`src/rtl/uart_tx.sv`:
```
// UART 8N1 transmitter: start bit, 8 data bits LSB first, stop bit.
// All outputs are registered; the line idles high.
module uart_tx #(
  parameter int c_CYCLES_PER_SECOND = 50000000,
  parameter int c_BAUD_RATE         = 115200,
  parameter int c_CYCLES_PER_BIT    = c_CYCLES_PER_SECOND / c_BAUD_RATE
) (
  input  logic       i_CLK,
  input  logic       i_RST,
  input  logic       i_TX_DV,
  input  logic [7:0] i_TX_BYTE,
  output logic       o_TX_SERIAL,
  output logic       o_TX_ACTIVE,
  output logic       o_TX_DONE
);

  localparam int c_CNT_W = $clog2(c_CYCLES_PER_BIT);
  localparam logic [c_CNT_W-1:0] c_CNT_LAST = c_CNT_W'(c_CYCLES_PER_BIT - 1);

  localparam logic [2:0] s_IDLE  = 3'd0;
  localparam logic [2:0] s_START = 3'd1;
  localparam logic [2:0] s_DATA  = 3'd2;
  localparam logic [2:0] s_STOP  = 3'd3;

  logic [2:0]         state_r, state_s;
  logic [c_CNT_W-1:0] cnt_r, cnt_s;
  logic [2:0]         idx_r, idx_s;
  logic [2:0]         idx_nx_s;
  logic [7:0]         shift_r, shift_s;
  logic               serial_r, serial_s;
  logic               active_r, active_s;
  logic               done_r, done_s;
  logic               cnt_last_s;

  assign cnt_last_s = (cnt_r == c_CNT_LAST);
  assign idx_nx_s   = idx_r + 3'd1;

  // Next-state and next-output logic for the frame sequencer
  always_comb begin
    state_s  = state_r;
    cnt_s    = cnt_r;
    idx_s    = idx_r;
    shift_s  = shift_r;
    serial_s = serial_r;
    active_s = active_r;
    done_s   = 1'b0;
    case (state_r)
      s_IDLE: begin
        serial_s = 1'b1;
        active_s = 1'b0;
        cnt_s    = '0;
        idx_s    = 3'd0;
        if (i_TX_DV) begin
          shift_s  = i_TX_BYTE;
          active_s = 1'b1;
          serial_s = 1'b0;
          state_s  = s_START;
        end else begin
          state_s  = s_IDLE;
        end
      end
      s_START: begin
        if (cnt_last_s) begin
          serial_s = shift_r[0];
          cnt_s    = '0;
          idx_s    = 3'd0;
          state_s  = s_DATA;
        end else begin
          cnt_s    = cnt_r + c_CNT_W'(1'b1);
        end
      end
      s_DATA: begin
        if (cnt_last_s) begin
          cnt_s = '0;
          if (idx_r == 3'd7) begin
            serial_s = 1'b1;
            state_s  = s_STOP;
          end else begin
            idx_s    = idx_nx_s;
            serial_s = shift_r[idx_nx_s];
          end
        end else begin
          cnt_s = cnt_r + c_CNT_W'(1'b1);
        end
      end
      s_STOP: begin
        if (cnt_last_s) begin
          cnt_s    = '0;
          active_s = 1'b0;
          done_s   = 1'b1;
          state_s  = s_IDLE;
        end else begin
          cnt_s    = cnt_r + c_CNT_W'(1'b1);
        end
      end
      default: begin
        // Corrupted state: park safely with the line high
        state_s  = s_IDLE;
        cnt_s    = '0;
        idx_s    = 3'd0;
        serial_s = 1'b1;
        active_s = 1'b0;
      end
    endcase
  end

  // State and output registers with asynchronous reset
  always_ff @(posedge i_CLK or posedge i_RST) begin
    if (i_RST) begin
      state_r  <= s_IDLE;
      cnt_r    <= '0;
      idx_r    <= 3'd0;
      shift_r  <= 8'h00;
      serial_r <= 1'b1;
      active_r <= 1'b0;
      done_r   <= 1'b0;
    end else begin
      state_r  <= state_s;
      cnt_r    <= cnt_s;
      idx_r    <= idx_s;
      shift_r  <= shift_s;
      serial_r <= serial_s;
      active_r <= active_s;
      done_r   <= done_s;
    end
  end

  assign o_TX_SERIAL = serial_r;
  assign o_TX_ACTIVE = active_r;
  assign o_TX_DONE   = done_r;

endmodule

```
`config.mk`:
```
export PLATFORM = ihp-sg13g2
export DESIGN_NAME = uart_tx
export DESIGN_NICKNAME = d
export VERILOG_FILES = /design/src/rtl/uart_tx.sv
export SDC_FILE = /design/constraint.sdc
export NUM_CORES = 1
export LEC_CHECK = 0
export BUFFER_PORTS_ARGS = -buffer_cell sg13g2_buf_2
export CORE_MARGIN = 30
export CORE_UTILIZATION = 26
export CTS_CLUSTER_DIAMETER = 150
export DETAILED_ROUTE_END_ITERATION = 10
export PLACE_DENSITY_LB_ADDON = 0.2
export SLEW_MARGIN = 20
export SYNTH_ARGS = -nofsm -noshare
export SYNTH_HDL_FRONTEND = slang
export SYNTH_SLANG_ARGS = --single-unit
```
`constraint.sdc`:
```
create_clock -name i_CLK -period 1.7 [get_ports i_CLK]
set_input_delay 0.34 -clock i_CLK [delete_from_list [all_inputs] [get_ports i_CLK]]
set_output_delay 0.34 -clock i_CLK [all_outputs]
set_load 0.02 [all_outputs]
```
* Word-level counts from Yosys, hierarchy flattened
Index checks and enable logic that the tools add are counted.
** Storage, ports and cells
- Flip-flop bits (word level) :: 26
- Bits of input ports :: 11
- Output and inout bits :: 3
- Word-level logic and storage cells :: 53
** Cells by class
- Add/subtract/negate cells :: 2
- Magnitude comparators :: 1
- Equality and inequality tests :: 10
- Mux-type cells :: 23
- Bitwise logic cells :: 2
- Reductions and logical operators :: 8
** Operator list (number)
- 2-to-1 mux 3 bit :: 6
- 2-to-1 mux 9 bit :: 2
- one-hot mux 3 bit (4 select lines) :: 1
- 2-to-1 mux 1 bit :: 10
- inequality test 2 bit (second input constant) :: 5
- adder 9 x 1 -> 9 bit (second input constant) :: 1
- == test 9 bit (second input constant) :: 1
- one-hot mux 3 bit (3 select lines) :: 1
- AND reduction 4 bit :: 2
- == test 3 x 2 -> 1 bit (second input constant) :: 2
- less-than comparator 3 x 4 -> 1 bit (second input constant) :: 1
- one-hot mux 1 bit (4 select lines) :: 1
- AND reduction 2 bit :: 2
- adder 3 x 1 -> 3 bit (second input constant) :: 1
- binary-select mux 1 bit (select 3 bit) :: 1
- == test 3 x 1 -> 1 bit (second input constant) :: 1
- == test 3 bit (second input constant) :: 1
- zero test 3 bit :: 1
- one-hot mux 1 bit (3 select lines) :: 1
- AND reduction 3 bit :: 1
- OR reduction 3 bit :: 1
- NOT 1 bit :: 2
- OR reduction 2 bit :: 1

* Longest topological paths before layout
Gate-level depths: netlist of run 1.
- Word-level depth :: 6
- Mapped depth :: 6
- Depth with buffers taken out :: 5

* Worst setup path after synthesis of run 1
No wires, ideal clock.
- Path type :: flip-flop to flip-flop
- Start point :: reg cnt_r[7]
- End point :: reg state_r[0]
- Setup time :: 0.121 ns
- Arrival :: 0.856 ns
- Data required time :: 1.579 ns
- Slack :: 0.722 ns
- Stages on the path, launching flop included :: 7
- Buffers on the path :: 1
- Period minus slack after synthesis :: 0.978 ns
- Cell sequence :: dfrbpq_1 > and4_1 > nand4_1 > buf_4 > nor3_2 > nand4_1 > nand3_1
** Between the ends
- Word-level cells in the longest chain between the ends :: 3
- Elaborated cells between the ends (all ways) :: 5
- Classes of those cells :: 4 x eq/ne; 1 x reduce/logical
** Ends and longest elaborated chain
- start, declared :: line 26 : logic [c_CNT_W-1:0] cnt_r, cnt_s;
- start signal, assigned :: line 119 : cnt_r <= cnt_s;
- == test 9 bit (*) :: line 35 : assign cnt_last_s = (cnt_r == c_CNT_LAST);
- inequality test 2 bit (no source line)
- AND reduction 4 bit (no source line) (*)
- end signal, assigned :: line 110 : state_r <= s_IDLE;
- end signal, assigned :: line 118 : state_r <= state_s;
- end, declared :: line 25 : logic [2:0] state_r, state_s;
Mark *: on every way between the ends. The rest lies on a longest branch, timed or not.
A chain may end at the register's enable or synchronous reset.

* Worst setup path in the final report of run 1
- Start point :: reg cnt_r[7]
- End point :: reg idx_r[0]
** Between the ends
- Word-level cells in the longest chain between the ends :: 3
- Elaborated cells between the ends (all ways) :: 4
- Classes of those cells :: 3 x eq/ne; 1 x reduce/logical
** Ends and longest elaborated chain
- == test 9 bit (*) :: line 35
- inequality test 2 bit (no source line)
- AND reduction 4 bit (no source line) (*)
- end signal, assigned :: line 120 : idx_r <= idx_s;
- end, declared :: line 27 : logic [2:0] idx_r, idx_s;
Marked as above.

==> results of run 1 <==
[worst min-delay path: stages, from the launching register on]
cell	delay, ns
sg13g2_dfrbpq_1	0.19
sg13g2_o21ai_1	0.04
sg13g2_o21ai_1	0.05
[cell usage in the layout (no fill, tap or decap)]
| cell | Yosys | layout |
|---|---|---|
| sg13g2_buf_2 | 1 | 13 |
| sg13g2_a21oi_1 | 2 | 2 |
| sg13g2_nor3_2 | 2 | 2 |
| sg13g2_nor3_1 | 2 | 2 |
| sg13g2_xor2_1 | 5 | 5 |
| sg13g2_nor2b_1 | 1 | 1 |
| sg13g2_inv_1 | 7 | 10 |
| sg13g2_nand2b_1 | 3 | 3 |
| sg13g2_and2_1 | 2 | 2 |
| sg13g2_a221oi_1 | 2 | 2 |
| sg13g2_o21ai_1 | 2 | 2 |
| sg13g2_nand2_1 | 7 | 7 |
| sg13g2_or2_1 | 2 | 2 |
| sg13g2_dfrbpq_1 | 25 | 25 |
| sg13g2_buf_1 | 0 | 10 |
| sg13g2_nand3_1 | 9 | 9 |
| sg13g2_xnor2_1 | 4 | 4 |
| sg13g2_buf_4 | 5 | 5 |
| sg13g2_a22oi_1 | 1 | 1 |
| sg13g2_and4_1 | 1 | 1 |
| sg13g2_nand4_1 | 4 | 4 |
| sg13g2_mux2_1 | 11 | 11 |
| sg13g2_nor2_1 | 17 | 17 |
[layout make-up]
class | count | share of cell area, %
multi-input combinational | 77 | 35.4
clock inverter | 3 | 0.684
inverter | 7 | 1.60
clock buffer | 5 | 3.04
timing repair buffer | 23 | 7.98
sequential | 25 | 51.3
[through the flow]
| stage | power, W | instance area (um2) | hold WS [ns] | std cells | util (%) |
|---|---|---|---|---|---|
| 2_1_floorplan | 0.000789 | 2190 | 0.296 | 115 | - |
| 3_3_place_gp | 0.000799 | 2300 | 0.293 | 132 | 27.8 |
| 3_5_place_dp | 0.000800 | 2300 | 0.300 | 132 | 27.8 |
| 4_1_cts | 0.00105 | 2390 | 0.312 | 140 | 28.8 |
| 5_1_grt | 0.00107 | 2390 | 0.318 | 140 | 28.8 |
| 6_report | 0.00103 | 2390 | 0.309 | 140 | 28.8 |
[logic make-up after synthesis]
family / Yosys count / synth area share [%]
AND/OR/NAND/NOR: 50 / 20.0
XOR/XNOR: 9 / 5.97
AO/OA/AOI/OAI: 7 / 3.48
flip-flops: 25 / 56.0
multiplexers: 11 / 9.12
buffers and inverters: 13 / 5.47
[layer usage]
metal	vias up	part of all wire, %	global-route usage [%]
Metal1	455	-	-
Metal2	360	55	5.21
Metal3	7	45	3.53
Metal4	0	0.61	0
Metal5	-	0	0
[worst paths after layout]
path                        startpoint          end  slack [ns]  cells after the start
max reg2reg                   cnt_r[7]     idx_r[0]        0.49                      5
max in group asynchronous        i_RST     cnt_r[4]        0.96                      3
max                           cnt_r[7]     idx_r[0]        0.49                      5
min                        o_TX_ACTIVE  o_TX_ACTIVE        0.31                      2
min in group asynchronous        i_RST   shift_r[0]        0.43                      2
min reg2reg                o_TX_ACTIVE  o_TX_ACTIVE        0.31                      2
[state kept, by name, indices dropped and copies added (netlist names)]
register and flops:
cnt_r 9, o_TX_SERIAL 1, state_r 2, shift_r 8
o_TX_DONE 1, idx_r 3, o_TX_ACTIVE 1
[synthesized netlist by cell type, types with 2 or more instances]
cell             number
sg13g2_or2_1          2
sg13g2_nand2_1        7
sg13g2_nor3_2         2
sg13g2_a21oi_1        2
sg13g2_a221oi_1       2
sg13g2_nor2_1        17
sg13g2_buf_4          5
sg13g2_nor3_1         2
sg13g2_nand4_1        4
sg13g2_xnor2_1        4
sg13g2_mux2_1        11
sg13g2_inv_1          7
sg13g2_dfrbpq_1      25
sg13g2_o21ai_1        2
sg13g2_xor2_1         5
sg13g2_and2_1         2
sg13g2_nand2b_1       3
sg13g2_nand3_1        9
[power groups by stage]
stage                     sequential, W  combinational, W  clock [W]
final                          0.000773         0.0000163   0.000243
after global routing           0.000771         0.0000182   0.000278
after CTS                      0.000772         0.0000170   0.000256
after detailed placement       0.000783         0.0000169          0
after global placement         0.000783         0.0000163          0
after floorplan                0.000783        0.00000551          0
==> metrics list, run 1 <==
* Worst endpoint data arrival time: 1.26 ns
- Counting the buffers created by CTS gives 5.
- Die outline area: 0.0230 mm2
* Static leakage: 378 nW
- Proportion of synthesized chip area in sequential cells: 56.0%
* Number of different library cells in the post-synthesis netlist: 22
* Post-Syn Instances: 115
* Area of the mapped netlist: 0.00219 mm2
* Layout area overhead: 9.04%
* Power spent charging and discharging nets: 0.000138 W
* Cell-by-cell trace of the critical path: and4_1 > nand4_1 > buf_1 > nand2b_1 > a221oi_1
* Tap cells: 0
- Standard cell with the maximum stage delay on the critical path: sg13g2_nand4_1
- Number of maximum-capacitance constraint violations: 0
* Length of routed Metal3 wiring: 1540 um
- Worst skew pair latency: 0.20 ns
- Share of the synthesized area in the top cell type: 56.0%
- Post-DP HPWL: 2670 um
* Leading post-synthesis cells by cell area: sg13g2_dfrbpq_1 56%, sg13g2_mux2_1 9.1%, sg13g2_nor2_1 5.6%, sg13g2_nand3_1 3.7%, sg13g2_buf_4 3.3%
- The worst path needs 1.21 ns of the cycle, external delays included.
* Max-fanout violation count: 0
- TritonCTS built the clock tree.
- The worst setup path is launched from a flop.
- Metal2 Wirelength: 1900 um
- Main synth FF type: sg13g2_dfrbpq_1
- For the worst setup path, the data required time is 1.75 ns.
- Maximum clock rate: 827 MHz
* Largest buffer count on any clock path: 2
- Int Pwr: 0.000894 W
- Measured against its own limit, the worst slew margin works out to 88.5%.
- Input and output buffers added on the ports amount to 13.
- Final wirelength: 3460 um
* Detail-routed net length per standard cell: 24.7 um
- Count of warnings emitted by yosys: 1
* Fillers: 555
- Worst path setup slack after routing: 0.491 ns
- Total Metal4 wirelength after detailed routing: 21 um
- The count of nets left with antenna violations once routing finished came out at 0.
* Leading area contributor after synthesis: sg13g2_dfrbpq_1
* Actual slew at the worst max-slew pin: 0.288 ns
* Reg power frac: 74.9%
* Worst-path clk slew: 0.05 ns
- Adding up every negative setup slack in the final design gives 0 ns.
- Pin count of the biggest net entering global routing: 9
- Initial core utilization: 26.4%
- Period Utilization, post-route: 71.1%
- In this design, the largest share of critical-path delay is due to simple AND/OR/NAND/NOR gates.
- Post-cts repair resize count: 0
- Total global-route track usage: 2.14%
- Clock tree skew after final layout: 0.00518 ns
* IR Drop Worst-Case VDD: 0.00221 V
* Footprint of the flip-flops and latches: 0.00122 mm2
- The max-slew violation total from the final report is 0.
- Setup violation total in the final timing report: 0
* Total vias in the final route: 822
- The number of antenna violations at the first check in global routing is 0.
- DRC violation count after routing: 0
- Together, buffers and inverters on the worst path number 1.
- Via count of the first global-routing pass: 872
- First-pass GRT wire length: 5570 um
- The net count of the finished layout is 150.
- Combinational Power Share: 1.6%
- Averaged over all synthesized cells, the footprint is 19.0 um2.
- Final GP Congestion: 0.490
* Number of setup buffers added after CTS: 0
- The region available for standard cell placement spans 0.00827 mm2.
- Per-cell via count in the routed design: 5.87
- Proportion of total power due to net switching: 13.4%
- Number of clock sinks seen by CTS: 25
- The total overflow left after global routing is 0.
* Total iterations of the first detailed-routing run: 4
- Run status: finished, final reports clean
- In this run, post-CTS hold repair placed 0 buffers.
- In this run, the clock network consumes 23.6% of the power.
* Number of failing hold endpoints at the final stage: 0
- Worst-path fanout max: 5
- Endpoint type of the worst setup path: flop
- The die is 152 um tall.
- The critical path in this run is classified as flop to flop.
* Number of top-level pins: 14
- Power Density: 433 mW/mm2
* Setup repair after global routing missed its margin: no
* Net count after synthesis: 126
* Std cell rows: 24
- Fraction of final layout cells sized beyond drive strength 1: 14.3%
- The largest single stage delay on the critical path is 0.28 ns.
- In the final layout, the multi-input gates occupy 844 um2.
* Worst Setup Slack post-DPL: 0.485 ns
- Root buffer selected by CTS: sg13g2_buf_4
- Seq cells post-synth: 25
- Antenna fix cells: 0
* Worst hold-check path type: flop to flop
- Iteration-0 DRC Markers: 55
- Measured along the x axis, the die boundary spans 152 um.
- # H-tree levels: 2
No activity file was read; power rests on OpenSTA's default activity.
==> inputs of run 2 (changes only) <==
Clock period 1.7 ns to 1.1 ns, I/O delays scaled along.
==> run 2 against run 1 <==
Sequential power rose by 54%. Clock skew decreased by 0.0031 ns. Critical endpoint is now state_r[0]. Die area is the same. Highest routed layer unchanged. Non-clock buffer count increased by 12. Sequential cell count did not move. Largest cell class unchanged.
==> metrics list, run 2 (same netlist as run 1, synthesis figures left out) <==
* Std cell rows: 24 (unchanged)
* Die Ht: 152 um (unchanged)
- The number of cells on the worst reg-to-reg path was 6 (+1).
- Setup repair after global routing missed its margin: yes
- Worst skew pair latency: 0.19 ns (about the same)
* Worst endpoint data arrival time: 1.12 ns (-0.14 ns)
- Tap cells: 0 (unchanged)
* Number of maximum-capacitance constraint violations: 0 (unchanged)
* Die outline area: 0.0230 mm2 (unchanged)
* Largest register FFs: 9 (unchanged)
- Root buffer selected by CTS: sg13g2_buf_4
- The power share of the combinational group came to 1.6% (about the same).
- Total iterations of the first detailed-routing run: 4 (unchanged)
- Number of buffers added on ports: 13 (unchanged)
- Worst Setup Slack post-DPL: -0.0165 ns (-0.501 ns)
- Chip Width: 152 um (unchanged)
- Antenna fix cells: 0 (unchanged)
* Number of failing hold endpoints at the final stage: 0 (unchanged)
* Reg2Reg Capture Point: state_r[0]
- The wire length on Metal3 is 1550 um (+0.45%).
* Final GP Congestion: 0.490 (unchanged)
- Static leakage: 368 nW (-2.5%)
- Fraction of final layout cells sized beyond drive strength 1: 20.4% (+6.1 points)
- STA classifies the critical path endpoint as a flop.
- First-pass GRT wire length: 5590 um (+0.40%)
- The number of buffers created by CTS came to 5 (unchanged).
- The number of max-fanout violations in the final report was 0 (unchanged).
* Most frequent cells in the layout: 20 x sg13g2_dfrbpq_1, 17 x sg13g2_nor2_1, 17 x sg13g2_buf_2, 17 x sg13g2_buf_1, 11 x sg13g2_mux2_1
* Minimum setup slack among reg-to-reg paths: 0.06 ns (-0.43 ns)
* Period Utilization, post-route: 94.9% (+24 points)
* Per-cell via count in the routed design: 5.59 (-4.8%)
* Launch point of the critical path: cnt_r[8]
- Fillers: 562 (+1.3%)
* Worst slew margin: 90.8% (+2.2 points)
* Total congestion overflow after global routing: 0 (unchanged)
- The H-tree depth is 2 (unchanged).
- The routed wire length per instance is 23.1 um (-6.6%).
* Final count of pins violating max slew: 0 (unchanged)
* Crit path to: state_r[0]
* Worst-path clk slew: 0.05 ns (about the same)
* Total chip power: 0.00160 W (+55%)
- DRC violation count after routing: 0 (unchanged)
- TritonCTS clock tree: done
- Pin count of the biggest net entering global routing: 9 (unchanged)
* Power Density: 640 mW/mm2 (+48%)
* CP Data Required Time: 1.18 ns (-0.57 ns)
* Setup violation total in the final timing report: 0 (unchanged)
- IR Drop Worst-Case VDD: 0.00483 V (+120%)
- The via count of the first global-routing pass is 898 (+3.0%).
* Reg power frac: 74.6% (-0.3 points)
- Total Metal4 wirelength after detailed routing: 5 um (-76%)
* Layout area overhead: 14.4%
- Initial core utilization: 26.4% (unchanged)
- The global routing usage summed across all routing layers is 2.14% (unchanged).
* Crit path kind: flop to flop
* Core area: 0.00827 mm2 (unchanged)
* Largest buffer count on any clock path: 2 (unchanged)
* Layout net count: 162 (+8.0%)
* Fin crit period: 1.04 ns (-0.165 ns)
- Antenna violations before repair: 0 (unchanged)
- The switching part of the total is 13.7% (+0.29 points).
* Element type at the critical path start: flop
* Number of top-level pins: 14 (unchanged)
* Residual antenna-violating net count after detailed routing: 0 (unchanged)
* Power spent charging and discharging nets: 0.000219 W (+59%)
* Worst path setup slack after routing: 0.0556 ns (-0.435 ns)
- The iteration-0 DRC count of the detailed router was 37 (-33%).
- The fmax is 958 MHz (+16%).
* Int Pwr: 0.00138 W (+55%)
* Largest registers in the final layout: cnt_r: 9 flops, shift_r: 8 flops, idx_r: 3 flops
- Ranked by flip-flop count, first place goes to cnt_r.
* Final wirelength: 3510 um (+1.4%)
* Part of the power in the clock network: 23.8% (+0.2 points)
* Number of clock sinks seen by CTS: 25 (unchanged)
- The maximum fanout along the worst path is 5 (unchanged).
- Post-DP HPWL: 2710 um (+1.7%)
- The tightest min-delay check is of the input pin to flop type.
* Total vias in the final route: 850 (+3.4%)
* Run status: finished, final reports clean
- The routed length on Metal2 came to 1950 um (+3.0%).
* Critical register-to-register path startpoint: cnt_r[8]
- Actual slew at the worst max-slew pin: 0.232 ns (-0.0563 ns)
* Leading cell type in the layout, fill and taps excluded: sg13g2_dfrbpq_1
- Clock tree skew after final layout: 0.00204 ns (-0.00314 ns)
run 2: how the worst min path moves through the flow:
stage / start / endpoint / slack, ns / cells past startpoint
final: i_TX_BYTE[3] / shift_r[3] / 0.21 / 2
after global routing: i_TX_BYTE[1] / shift_r[1] / 0.20 / 2
after floorplan: cnt_r[0] / cnt_r[0] / 0.30 / 1
after global placement: o_TX_ACTIVE / o_TX_ACTIVE / 0.29 / 2
after CTS: i_TX_BYTE[3] / shift_r[3] / 0.20 / 2
after detailed placement: o_TX_ACTIVE / o_TX_ACTIVE / 0.31 / 2
run 2: power by group through the flow:
stage	registers [W]	logic, W	clock network (W)
floorplan	0.00121	0.00000852	0
global placement	0.00121	0.0000257	0
detailed placement	0.00121	0.0000266	0
CTS	0.00119	0.0000267	0.000396
global route	0.00119	0.0000291	0.000433
finish	0.00119	0.0000262	0.000381
run 2: final cells by class:
type | count | area [um2] | share of cell area [%]
clock inverters | 3 | 16.3 | 0.652
repair buffers | 35 | 292 | 11.7
inverters | 7 | 38.1 | 1.52
multi-input cells | 77 | 851 | 34.0
flip-flops and latches | 25 | 1230 | 49.3
clock buffers | 5 | 72.6 | 2.90
run 2: timing repair:
| action | 4_1_cts | 5_1_grt |
|---|---|---|
| endpoints found under the setup margin | 1 | 10 |
| hold buffers | 0 | 0 |
| gates resized for setup | 0 | 7 |
| setup buffers | 1 | 5 |
| pin swaps | 0 | 6 |
run 2: layer usage:
| layer | vias to the layer above | share of wire (%) | track usage (%) |
|---|---|---|---|
| Metal1 | 476 | - | - |
| Metal2 | 372 | 56 | 5.07 |
| Metal3 | 2 | 44 | 3.64 |
| Metal4 | 0 | 0.14 | 0 |
| Metal5 | - | 0 | 0 |
run 2: critical path: stages (launching register included):
cell and delay [ns]:
sg13g2_dfrbpq_2 0.19, sg13g2_and4_1 0.16, sg13g2_nand4_1 0.12, sg13g2_buf_4 0.11
sg13g2_nor3_2 0.16, sg13g2_nand4_1 0.13, sg13g2_nand3_1 0.06
run 2: metrics by stage:
stage          TNS (ns)  cells  area [um2]  utilization [%]  hold slack [ns]
2_1_floorplan         0    115        2190                -            0.296
3_3_place_gp          0    138        2350             28.4            0.294
3_5_place_dp    -0.0165    138        2350             28.4            0.305
4_1_cts               0    147        2450             29.6            0.205
5_1_grt        -0.00849    152        2500             30.3            0.200
6_report              0    152        2500             30.3            0.211
==> inputs of run 3 (changes only) <==
Clock period 1.1 ns to 0.9 ns, I/O delays scaled along.
==> run 3 against run 2 <==
The flow now finishes with violations (setup timing). First-iteration DRC count is 14% lower. Sequential share of layout area is 3.6 points lower. Fmax is 3.1% higher. Largest power group unchanged. Wire length is 0.31% higher. Largest cell class unchanged. Core utilization grew 2.5 points. Register-to-register slack lost 0.17 ns. Setup slack got worse by 0.17 ns. Combinational power increased by 19%. Final cell count is 11% higher. Via count up 5.3%.
==> metrics list, run 3 (same netlist as run 1, synthesis figures left out) <==
- Worst endpoint data arrival time: 1.09 ns (-0.03 ns)
- Leading cell type in the layout, fill and taps excluded: sg13g2_buf_1
* Layout area overhead: 23.7%
- The final core utilization was 32.7% (+2.5 points).
- The clock transition time at the flip-flop clock pins of the worst setup and hold paths came to 0.05 ns (about the same).
- The net count of the finished layout came to 178 (+9.9%).
- The number of placement rows was 24 (unchanged).
- Total vias in the final route: 895 (+5.3%)
- The final-layout worst hold slack came to 0.178 ns (-0.0332 ns).
- The detailed-routing iteration count for the pre-antenna-repair pass came to 4 (unchanged).
- The quantity of hold-fixing buffers added after cts is 0 (unchanged).
* Power Density: 719 mW/mm2 (+12%)
- The shortest period the worst path allows came to 1.01 ns (-0.0313 ns).
- Die Ht: 152 um (unchanged)
- Static leakage: 363 nW (-1.5%)
- Die outline area: 0.0230 mm2 (unchanged)
- The number of max-cap violations was 0 (unchanged).
- The largest net degree at the start of global routing was 9 (unchanged).
- The critical path is of the flop to flop type.
* Iteration-0 DRC Markers: 32 (-14%)
- Worst Reg2Reg Path Length in Cells: 6 (unchanged)
- Worst path setup slack after routing: -0.113 ns (-0.169 ns)
- The number of antenna violations at the first check in global routing was 0 (unchanged).
* Length of routed Metal3 wiring: 1500 um (-2.8%)
- The number of buffers created by CTS is 5 (unchanged).
- The number of max-fanout violations in the final report is 0 (unchanged).
- Largest buffer count on any clock path: 2 (unchanged)
* Run status: finished with violations
- The tightest slew margin relative to the limit is 90.9% (+0.14 points).
- The quantity of I/O buffers inserted on ports came to 13 (unchanged).
* # H-tree levels: 2 (unchanged)
- The largest registers in the layout are cnt_r: 9 flops, shift_r: 8 flops, idx_r: 3 flops.
- The worst-margin pin slew is 0.228 ns (-0.00356 ns).
- Violated checks: setup timing
* TritonCTS clock tree: done
- The detailed-placement wirelength estimate came to 2780 um (+2.6%).
- Number of failing hold endpoints at the final stage: 0 (unchanged)
- Detail-routed net length per standard cell: 20.9 um (-9.2%)
- The via count of the first global-routing pass is 929 (+3.5%).
- Core area: 0.00827 mm2 (unchanged)
- Fraction of final layout cells sized beyond drive strength 1: 26.8% (+6.4 points)
- Period Utilization, post-route: 113% (+18 points)
- Initial core utilization: 26.4% (unchanged)
* DRC violation count after routing: 0 (unchanged)
- STA classifies the critical path startpoint as a flop.
- The global routing usage summed across all routing layers is 2.18% (+0.046 points).
- The hold-critical path depth is 2 (unchanged).
- The clock skew after layout came to 0.00340 ns (+0.00135 ns).
* Total chip power: 0.00195 W (+22%)
- Largest register FFs: 9 (unchanged)
- Worst-path fanout max: 5 (unchanged)
- Antenna fix cells: 0 (unchanged)
- IR Drop Worst-Case VDD: 0.00575 V (+19%)
* Residual antenna-violating net count after detailed routing: 0 (unchanged)
* CP Data Required Time: 0.97 ns (-0.21 ns)
- The routed length on Metal2 came to 2010 um (+3.1%).
- Final GP Congestion: 0.480 (-2.1%)
* Maximum clock rate: 987 MHz (+3.1%)
* Total congestion overflow after global routing: 0 (unchanged)
- The first-pass GRT wire length is 5620 um (+0.64%).
- Final wirelength: 3520 um (+0.31%)
- Endpoint type of the worst setup path: flop
- Setup repair after global routing missed its margin: yes
* Per-cell via count in the routed design: 5.33 (-4.7%)
* Number of clock sinks seen by CTS: 25 (unchanged)
- The total of endpoints with negative setup slack in the final report came to 13 (+13).
- The root buffer cell chosen for the clock tree is sg13g2_buf_4.
- Worst hold-check path type: input pin to flop
- The Metal4 routed wirelength is 0 um (-100%).
* Number of top-level pins: 14 (unchanged)
- More flip-flops sit in one register than any other, and that register is cnt_r.
- The width of the die is 152 um (unchanged).
- Worst skew pair latency: 0.19 ns (about the same)
- Tap cells: 0 (unchanged)
- The max-slew violation total from the final report is 0 (unchanged).
- Most frequent cells in the layout: 30 x sg13g2_buf_1, 19 x sg13g2_dfrbpq_1, 16 x sg13g2_buf_2
run 3: stage by stage:
step	std cells	instance area, um2	setup slack, ns	setup TNS [ns]
2_1_floorplan	115	2210	-0.0544	-0.163
3_3_place_gp	155	2490	-0.114	-0.819
3_5_place_dp	155	2490	-0.160	-1.05
4_1_cts	166	2650	-0.145	-0.999
5_1_grt	168	2710	-0.193	-1.96
6_report	168	2710	-0.113	-0.946
run 3: layout make-up:
type	instances	area, um2
Sequential cell	25	1240
Timing Repair Buffer	51	454
Clock inverter	3	16.3
Multi-Input combinational cell	77	891
Clock buffer	5	72.6
Fill cell	535	5570
Inverter	7	38.1
run 3: layer usage:
layer	track usage, %	share of wire, %	vias to the layer above
Metal1	-	-	511
Metal2	5.25	57	384
Metal3	3.67	43	0
Metal4	0	0	0
Metal5	0	0	-
run 3: worst paths after layout:
| path | from | end | slack, ns |
|---|---|---|---|
| max in group asynchronous | i_RST | cnt_r[5] | 0.38 |
| worst max register to register | cnt_r[8] | state_r[0] | -0.11 |
| worst min register to register | shift_r[4] | shift_r[4] | 0.32 |
| worst max-delay path | cnt_r[8] | state_r[0] | -0.11 |
| worst min-delay path | i_TX_BYTE[5] | shift_r[5] | 0.18 |
| min in group asynchronous | i_RST | cnt_r[0] | 0.23 |
run 3: repair_timing:
action,CTS,global route
setup buffers,3,2
pin swaps,18,7
endpoints found under the setup margin,14,13
resized for setup,9,7
run 3: power breakdown:
part | internal (W) | switching, W
logic | 0.0000134 | 0.0000177
clock network | 0.000215 | 0.000237
registers | 0.00146 | 0
total | 0.00169 | 0.000254
run 3: critical path: stages, from the launching register on:
cell and delay [ns]:
sg13g2_dfrbpq_1 0.18, sg13g2_and4_1 0.16, sg13g2_nand4_1 0.10, sg13g2_buf_4 0.11, sg13g2_nor3_2 0.15, sg13g2_nand4_1 0.14
sg13g2_nand3_1 0.06
